File: src/rtl/relay_pkg.sv
// Shared definitions for the relay instruction sequencer: abort codes and
// the mapping from abort code to instruction length in steps.
package relay_pkg;

   typedef logic [2:0] abort_code_t;

   localparam abort_code_t ABORT_NONE = 3'd0;
   localparam abort_code_t ABORT_8    = 3'd1;
   localparam abort_code_t ABORT_10   = 3'd2;
   localparam abort_code_t ABORT_12   = 3'd3;
   localparam abort_code_t ABORT_14   = 3'd4;

   // Reserved codes fall back to the full instruction length; short limits
   // are clamped so a small max_steps can never be overrun.
   function automatic int unsigned abort_limit(abort_code_t code, int unsigned max_steps = 24);
      int unsigned lim;
      case (code)
         ABORT_8:  lim = 8;
         ABORT_10: lim = 10;
         ABORT_12: lim = 12;
         ABORT_14: lim = 14;
         default:  lim = max_steps;
      endcase
      if (lim > max_steps) lim = max_steps;
      return lim;
   endfunction

endpackage

File: src/rtl/relay_pulse_edge.sv
// Single-bit rising-edge detector with a gating enable, for consumers of
// the relay clock pulse train.
module relay_pulse_edge (
   input  logic clock,
   input  logic reset,
   input  logic en,
   input  logic d,
   output logic rise
);

   logic d_q;

   // d_q follows d even while disabled, so a level already high when the
   // enable returns is not mistaken for a new edge.
   always_ff @(posedge clock) begin
      if (reset) d_q <= 1'b0;
      else       d_q <= d;
   end

   assign rise = en & d & ~d_q;

endmodule

File: src/rtl/relay_sequencer.sv
// Instruction step sequencer: one step per relay clock pulse edge, wrapping
// at the length selected by the decoder's abort code.
module relay_sequencer
   import relay_pkg::*;
#(
   parameter int NUM_STEPS   = 24,
   parameter int FETCH_STEPS = 8,
   parameter int STEP_W      = 5
) (
   input  logic                 clock,
   input  logic                 reset,
   input  logic                 power,
   input  logic                 clock_pulse,
   input  abort_code_t          abort_code,
   output logic [NUM_STEPS-1:0] step_onehot,
   output logic [STEP_W-1:0]    step_num,
   output logic                 fetch_phase,
   output logic                 instr_done
);

   localparam logic [STEP_W-1:0] STEP_ONE   = STEP_W'(1);
   localparam logic [STEP_W-1:0] FETCH_LAST = STEP_W'(FETCH_STEPS);

   logic              advance;
   logic [STEP_W-1:0] limit;
   logic [STEP_W-1:0] next_step;
   logic              next_done;

   relay_pulse_edge u_edge (
      .clock (clock),
      .reset (reset),
      .en    (power),
      .d     (clock_pulse),
      .rise  (advance)
   );

   assign limit = STEP_W'(abort_limit(abort_code, NUM_STEPS));

   // >= rather than == so a limit lowered mid-instruction wraps immediately.
   always_comb begin
      next_step = step_num;
      next_done = 1'b0;
      if (!power) begin
         next_step = STEP_ONE;
      end else if (advance) begin
         if (step_num >= limit) begin
            next_step = STEP_ONE;
            next_done = 1'b1;
         end else begin
            next_step = step_num + STEP_ONE;
         end
      end
   end

   // All outputs derive from next_step in the same edge so they never disagree.
   always_ff @(posedge clock) begin
      if (reset) begin
         step_num    <= STEP_ONE;
         step_onehot <= NUM_STEPS'(1);
         fetch_phase <= 1'b1;
         instr_done  <= 1'b0;
      end else begin
         step_num    <= next_step;
         step_onehot <= NUM_STEPS'(1) << (next_step - STEP_ONE);
         fetch_phase <= (next_step <= FETCH_LAST);
         instr_done  <= next_done;
      end
   end

endmodule

File: config.mk
export PLATFORM = asap7
export DESIGN_NAME = relay_sequencer
export DESIGN_NICKNAME = d
export VERILOG_FILES = /design/src/rtl/relay_pkg.sv /design/src/rtl/relay_pulse_edge.sv /design/src/rtl/relay_sequencer.sv
export SDC_FILE = /design/constraint.sdc
export NUM_CORES = 1
export LEC_CHECK = 0
export BUFFER_PORTS_ARGS = -buffer_cell BUFx4_ASAP7_75t_R
export CORE_UTILIZATION = 53
export CORNER = WC
export CTS_CLUSTER_SIZE = 25
export DETAILED_ROUTE_END_ITERATION = 10
export GPL_TIMING_DRIVEN = 0
export HOLD_SLACK_MARGIN = 3.0
export PLACE_DENSITY = 0.84
export SYNTH_ARGS = -nofsm -noshare
export SYNTH_HDL_FRONTEND = slang
export SYNTH_SLANG_ARGS = --single-unit
File: constraint.sdc
# times in ps, capacitances in fF
create_clock -name clock -period 610 [get_ports clock]
set_clock_uncertainty 10 [all_clocks]
set_input_delay 30.5 -clock clock [delete_from_list [all_inputs] [get_ports clock]]
set_output_delay 30.5 -clock clock [all_outputs]
set_load 2 [all_outputs]
-- After elaboration in Yosys (flattened, before gate mapping)
Index checks and enable logic that the tools add are counted.
- bits of input ports: 7
- word-level logic and storage cells: 27
- register bits: 32
- output and inout port bits: 31
- $add $sub $neg: 2
- equality and inequality tests: 4
- bitwise gates (word level): 5
- order comparisons: 3
- multiplexer cells: 6
- shifts and indexed selects: 1
- reduce and logical (&&, ||, !) cells: 1
- operators by type and width (operator ; number):
    greater-than comparator 32 x 5 -> 1 bit, second input constant ; 1
    left shift 1 x 5 -> 24 bit, first input constant ; 1
    2-to-1 mux 5 bit ; 4
    one-hot mux 5 bit (4 select lines) ; 1
    == test 3 x 2 -> 1 bit, second input constant ; 2
    adder 5 x 1 -> 5 bit, second input constant ; 1
    >= comparator 5 bit ; 1
    <= comparator 5 x 4 -> 1 bit, second input constant ; 1
    subtractor 5 x 1 -> 5 bit, second input constant ; 1
    == test 3 x 1 -> 1 bit, second input constant ; 1
    == test 3 bit, second input constant ; 1
    NOT 1 bit ; 3
    OR reduction 3 bit ; 1
    bitwise AND 1 bit ; 2
    2-to-1 mux 1 bit ; 1

-- Longest topological paths before layout
Gate-level depths: netlist of run 1.
- word-level depth: 10
- depth in mapped cells: 8
- gate-level depth less buffers: 6

-- Cells and area by module
A second synthesis of run 1 with hierarchy kept.
- cell total of the unflattened synthesis: 187
- area total of the unflattened synthesis: 23.401 µm²
- modules (own cells, without submodules) (module ; times used ; cells each ; sequential area each (µm²) ; area an instance (µm²)):
    relay_sequencer ; 1 ; 183 ; 9.040 ; 22.876
    relay_pulse_edge ; 1 ; 4 ; 0.292 ; 0.525

-- Worst setup path after synthesis of run 1
No wires, ideal clock.
- kind: flip-flop to flip-flop
- start: reg step_num[2]
- end: reg step_onehot[8]
- path buffers: 0
- arrival: 475.5 ps
- clock period less this slack: 494.5 ps
- stages on the path, launching flop included: 7
- data required time: 591.1 ps
- setup slack: 115.5 ps
- setup time: 8.9 ps
- cell sequence: DFFHQNx1 -> OA211x2 -> OR5x1 -> OA211x2 -> OR5x1 -> AO21x1 -> AND5x1
- cells in the longest elaborated chain, start to end: 6
- elaborated cells on any way between the ends: 7
- classes of those cells: 2 x add/sub; 1 x order compare; 1 x shift; 3 x mux
- ends and longest elaborated chain (element ; RTL line ; text):
    from (decl) ; relay_sequencer.sv:16 ; output logic [STEP_W-1:0] step_num,
    from (signal assigned) ; relay_sequencer.sv:63 ; step_num <= next_step;
    adder 5 x 1 -> 5 bit / >= comparator 5 bit (equally long branches) ; relay_sequencer.sv:50, relay_sequencer.sv:46 ;
    2-to-1 mux 5 bit ; relay_sequencer.sv:46 ; if (step_num >= limit) begin
    2-to-1 mux 5 bit * ; relay_sequencer.sv:45 ; end else if (advance) begin
    2-to-1 mux 5 bit * ; relay_sequencer.sv:43 ; if (!power) begin
    subtractor 5 x 1 -> 5 bit * ; relay_sequencer.sv:64 ; step_onehot <= NUM_STEPS'(1) << (next_step - STEP_ONE);
    left shift 1 x 5 -> 24 bit * ; relay_sequencer.sv:64 ;
    to (signal assigned) ; relay_sequencer.sv:64 ;
    to (decl) ; relay_sequencer.sv:15 ; output logic [NUM_STEPS-1:0] step_onehot,
Every way passes the cells marked *; elsewhere a longest branch is shown, timed or not.
A chain may end at the register's enable or synchronous reset.

-- Final worst setup path of run 1
- start: reg step_num[2]
- end: reg step_onehot[17]
Same word-level chain as after synthesis.

==> summary.md, run 1 <==
| Metric | Value |
|---|---|
| Critical path class | reg2reg |
| Design Area, Final | roughly 26 sq um |
| IO Port Bufs | 36 |
| Die Y | ~8.2 microns |
| Die ar. | about 67 sq um |
| Slowest stage delay, CP | between 100 and 150 ps |
| #FFs+latches synth | 32 |
| Final WL | between 300 and 400 microns |
| Syn avg cell area | roughly 0.12 sq um |
| Vias in the first global route | 1394 |
| Clock transition at path regs | 46 ps |
| Crit share post-route | 0.888 |
| Post-synth top area cell | DFFHQNx1 |
| CP arrival | 584 ps |
| MaxCap Viol Count | 0 |
| Final Hold Vio Count | 0 |
| Sink Count | 32 |
| Maximum vdd ir drop | approximately 1.7 mV |
| Final nets | 215 |
| Flop2flop setup slack | a little under 70 ps |
| Post-CTS Setup Bufs | 0 |
| CTS root buf | BUFx2 |
| Total GRT Usage | 0.0696 |
| Critical path launch point type | register |
| Antenna diodes | 0 |
| CTS tree | done |
| Layout Cells excl Fill | around 250 |
| Routed Antenna Nets | 0 |
| I/O pin count | 38 |
| DR DRC count | 0 |
| Post-Synthesis Net Count | 170 |
| Most frequent CP cell | AND3x1 |
| Worst skew pair latency | 74 ps |
| Layout cell share with drive strength beyond 1 | 0.373 |
| Slew HR | 0.690 |
| Post-Synthesis Cell Area | 20.3 sq um |
| Sum of routed wire segments on M2 | approximately 120 microns |
| Status | complete, no violations |
| DP Cell Count | roughly 240 |
| Buf/Inv on CP | 1 |
| M4 wire length | roughly 35 microns |
| CP Max Fanout | 10 |
| Gates resized, CTS repair | 0 |
| Worst path required time | 652 ps |
| Pre-antenna DRT Iters | 3 |
| Core ar. | around 37 sq um |
| First-pass GRT wire length | approximately 600 microns |
| Synth top area share | 0.460 |
| Placed cell areas | 25.2 sq um |
| GR Overflow Total | 0 |
| Min Tclk post-route | 542 ps |
| Bufs on Longest Clock Path | 2 |
| M3 WL | 195 microns |
| Pwr/cell area | 3370 nW/um^2 |
| Setup violators final | 0 |
| # rows | 22 |
| GP Congestion | about 0.49 |
| Tot Pwr | ~0.000088 W |
| Final setup TNS | 0 ps |
| Initial DRC count | 29 |
| DR WL/cell | 1.45 microns |
| Max Slew Vio Count | 0 |
| Count of cell types in the netlist | 22 |
| Cells after synthesis | around 160 |
| Die W | between 8 and 9 microns |
| Hold crit path type | in2reg |
| Worst slew pin tran | 99.2 ps |
| Pin count of the biggest net entering global routing | 11 |
| Highest metal used | M5 |
| Syn-to-layout area delta | 28.7% |
| RSZ-0062 raised after global routing | no |
| Post-synthesis sequential area ratio | 0.460 |
| Htree depth | 2 |
| Crit path cell chain | OA211x2 -> OR5x1 -> OAI21x1 -> AO221x1 -> BUFx3 -> AND3x1 -> AND3x1 |
| Synth top area cells | DFFHQNx1, AND3x1, INVx1 |
| Fmax | between 1.5 and 2 GHz |
| Num CTS Buffers | 5 |
| Warnings from Yosys | 1 |
| Pleak | a little under 400 nW |
| Worst setup EP type | register |
| Starting Density | 0.555 |
| Slowest cell on crit path | DFFHQNx1 |
| Vias | around 1500 |
| DP HPWL | a little under 300 microns |
| Worst path top cell family by delay | simple AND/OR/NAND/NOR gates |
| Vias per cell | just under 6 |
cells in the mapped netlist:
cell type / count
NAND2x1: 5
OR3x1: 5
NAND3x1: 1
OA211x2: 4
AO21x1: 8
OA21x2: 10
AND2x2: 8
INVx1: 34
XNOR2x2: 2
BUFx2: 6
NOR3x1: 3
NOR2x1: 4
OR2x2: 1
AND3x1: 27
DFFHQNx1: 32
AO221x1: 2
BUFx3: 1
AND5x1: 2
AND4x1: 3
OAI21x1: 1
AOI21x1: 2
OR5x1: 2
power breakdown:
| group | internal, W | total (W) | leakage (nW) | switching, W |
|---|---|---|---|---|
| combinational | 0.00000424 | 0.00000906 | 294 | 0.00000453 |
| sequential | 0.0000491 | 0.0000495 | 83.2 | 0.000000341 |
| clock | 0.0000137 | 0.0000293 | 11.0 | 0.0000156 |
| total | 0.0000670 | 0.0000878 | 388 | 0.0000205 |
cell families after synthesis:
logic type / synth area share
compound gates: 0.139
xor+xnor: 0.0158
buf+inv: 0.0992
flops: 0.460
simple gates: 0.285
cell type report:
type,instances,area [sq um]
Fill cell,199,10.5
Sequential cell,32,9.33
Multi-Input combinational cell,90,8.94
Timing Repair Buffer,38,3.82
Inverter,34,1.49
Tap cell,44,1.28
Clock buffer,7,0.642
Buffer,7,0.525
Clock inverter,1,0.0729
metal layers:
layer	vias to the layer above	global-route usage
M1	626	-
M2	763	0.115
M3	69	0.160
M4	20	0.0387
M5	0	0.0258
M6	0	0
M7	-	0
final timing paths:
path / cells after the start / endpoint / startpoint
worst max register to register: 7 / step_onehot[17] / step_num[2]
worst min-delay path: 3 / step_num[2] / reset
worst max-delay path: 7 / step_onehot[17] / step_num[2]
worst min register to register: 3 / instr_done / u_edge.d_q
layout by cell type, fill, tap and decap left out:
master	instances
BUFx10	1
AND4x1	3
AND3x1	27
XNOR2x2	2
DFFHQNx1	32
NAND2x1	5
OAI21x1	1
AO221x1	2
NOR3x1	3
OA21x2	10
NOR2x1	4
OR5x1	2
OR2x2	1
AND5x1	2
AO21x1	8
OR3x1	5
NAND3x1	1
BUFx4	36
AOI21x1	2
BUFx2	14
BUFx3	1
AND2x2	8
INVx3	1
INVx1	34
OA211x2	4
timing repair:
item | in CTS | in global routing
hold buffers | 2 | 0
endpoints found under the hold margin | 5 | 0
endpoints found under the setup margin | 0 | 0
state kept, by name (all words and copies together), names as in the netlist:
signal	count
step_onehot	24
fetch_phase	1
step_num	5
u_edge.d_q	1
instr_done	1
worst register-to-register path, delay by kind of cell, from the launching register on:
| family | cells | stage delay [ps] |
|---|---|---|
| and+or+nand+nor | 3 | 199 |
| DFF | 1 | 119 |
| buffers and inverters | 1 | 43 |
| AOI/OAI and AO/OA | 3 | 149 |
stage by stage:
step	hold WS (ps)	setup slack, ps	util
6_report	6.11	68.3	0.714
5_1_grt	3.97	54.9	0.714
4_1_cts	5.05	71.5	0.714
3_5_place_dp	70.5	82.0	0.690
3_3_place_gp	69.8	88.9	0.690
2_1_floorplan	31.5	116	-
Power figures use the tool's default switching activity.
==> inputs of run 2 (changes only) <==
--- a/config.mk
+++ b/config.mk
@@ -10,7 +10,6 @@
 export CORNER = WC
 export CTS_CLUSTER_SIZE = 25
 export DETAILED_ROUTE_END_ITERATION = 10
-export GPL_TIMING_DRIVEN = 0
 export HOLD_SLACK_MARGIN = 3.0
 export PLACE_DENSITY = 0.84
 export SYNTH_ARGS = -nofsm -noshare
==> summary.md, run 2 (synthesized netlist as in run 1, its figures left out) <==
| Metric | Value |
|---|---|
| Die ar. | roughly 67 sq um |
| Syn-to-layout area delta | 27.1% |
| Final WL | 357 microns |
| I/O pin count | 38 |
| Min Tclk post-route | around 540 ps |
| CP arrival | ~590 ps |
| Core ar. | roughly 37 sq um |
| Worst skew pair latency | between 70 and 80 ps |
| Worst setup EP type | register |
| Slowest stage delay, CP | ~110 ps |
| Largest register by flop count | step_onehot |
| Initial DRC count | 20 |
| Setup violators final | 0 |
| Worst path required time | ~660 ps |
| Sink Count | 32 |
| Routed Antenna Nets | 0 |
| Buf/Inv on CP | 0 |
| Commonest non-fill, non-tap cell in the layout | BUFx4 |
| Tot Pwr | 0.0000862 W |
| Final nets | roughly 210 |
| RSZ-0062 raised after global routing | no |
| Pre-antenna DRT Iters | 4 |
| Worst reg-to-reg path cell count | 6 |
| Gates resized, CTS repair | 0 |
| Die W | approximately 8 microns |
| Antenna diodes | 0 |
| Pleak | 379 nW |
| Worst path top cell family by delay | simple AND/OR/NAND/NOR gates |
| Post-CTS Setup Bufs | 0 |
| Vias per cell | between 5 and 6 |
| Critical path launch point type | register |
| Slew HR | 0.595 |
| Layout cell share with drive strength beyond 1 | 0.361 |
| MaxCap Viol Count | 0 |
| Cell depth of the worst setup path | 6 |
| IO Port Bufs | 37 |
| Crit share post-route | 0.893 |
| Final Hold Vio Count | 0 |
| Crit path cell chain | OA211x2 -> OR5x1 -> OAI21x1 -> AO221x1 -> AND3x1 -> AND3x1 |
| Final setup TNS | 0 ps |
| CTS tree | done |
| Htree depth | 2 |
| DR WL/cell | between 1 and 1.5 microns |
| Commonest non-fill, non-tap cells in the layout | BUFx4, INVx1, DFFHQNx1, AND3x1, OA21x2 |
| Hold path depth | 3 |
| Max reg flops | 24 |
| Hold crit path type | in2reg |
| Fmax | around 1.8 GHz |
| Max Slew Vio Count | 0 |
| Vias in the first global route | roughly 1400 |
| Pwr/cell area | about 3300 nW/um^2 |
| Final Util | 0.705 |
| Design Area, Final | 25.8 sq um |
| Num CTS Buffers | 5 |
| Slowest cell on crit path | DFFHQNx1 |
| First-pass GRT wire length | between 500 and 600 microns |
| Placed cell areas | ~25 sq um |
| GP Congestion | approximately 0.55 |
| Worst slew pin tran | approximately 130 ps |
| Most frequent CP cell | AND3x1 |
| DR DRC count | 0 |
| # rows | 22 |
| Total GRT Usage | 0.0686 |
| Bufs on Longest Clock Path | 2 |
| Vias | 1490 |
| Starting Density | 0.555 |
| GR Overflow Total | 0 |
| Pin count of the biggest net entering global routing | 12 |
| Die Y | 8.19 microns |
| Clock transition at path regs | ~46 ps |
| Critical path class | reg2reg |
| Fillers | ~200 |
| DP HPWL | approximately 280 microns |
| CTS root buf | BUFx2 |
| Top Registers | step_onehot: 24 flops, step_num: 5 flops |
| Maximum vdd ir drop | ~1.2 mV |
| Status | complete, no violations |
| CP Max Fanout | 10 |
==> run 2: cell types whose count changed in the layout (fill, tap and decap cells not counted) <==
cell / delta
BUFx4: +1
BUFx2: -5
BUFx10: -1
BUFx4f: +2
BUFx3: -1
==> run 2: final cells by class <==
class,instances,area [sq um],share of cell area
Inverter,34,1.49,0.0577
Sequential cell,32,9.33,0.362
Tap cell,44,1.28,0.0498
Clock buffer,7,0.598,0.0232
Clock inverter,1,0.0729,0.00283
Multi-Input combinational cell,90,8.94,0.347
Timing Repair Buffer,41,4.07,0.158
==> run 2: stage by stage <==
step	hold slack [ps]	setup slack (ps)	cells
after detailed placement	67.8	71.2	237
after floorplan	31.5	116	163
after global routing	9.41	56.2	249
after global placement	68.6	80.9	237
final	11.3	65.4	249
after CTS	11.4	69.8	249
==> run 2: layer usage <==
metal  share of wire  routed length [microns]  track usage  vias to the layer above
M1                 -                        -            -                      618
M2              0.33                      118        0.129                      733
M3              0.51                      181        0.145                      115
M4              0.12                       43       0.0332                       24
M5             0.039                       14       0.0277                        0
M6                 0                        0            0                        0
M7                 0                        0            0                        -
==> run 2: where the power goes <==
group	switching [W]	total, W	leakage [nW]	internal (W)
logic	0.00000439	0.00000896	286	0.00000428
clock network	0.0000160	0.0000277	9.55	0.0000117
registers	0.000000469	0.0000496	83.2	0.0000490
total	0.0000208	0.0000862	379	0.0000650
==> run 2: worst paths after layout <==
| path | start | endpoint | slack, ps |
|---|---|---|---|
| min reg2reg | u_edge.d_q | instr_done | 129 |
| min | reset | step_num[3] | 11 |
| max reg2reg | step_num[2] | step_onehot[2] | 65 |
| max | step_num[2] | step_onehot[2] | 65 |
==> run 2: worst min-delay path, cell delays in order <==
cell	delay, ps
BUFx2	19
BUFx4	40
NOR2x1	29
==> run 2: timing repair <==
item                                   CTS  global route
endpoints found under the hold margin    6             0
setup endpoints to repair                0             0
hold buffers                             4             0
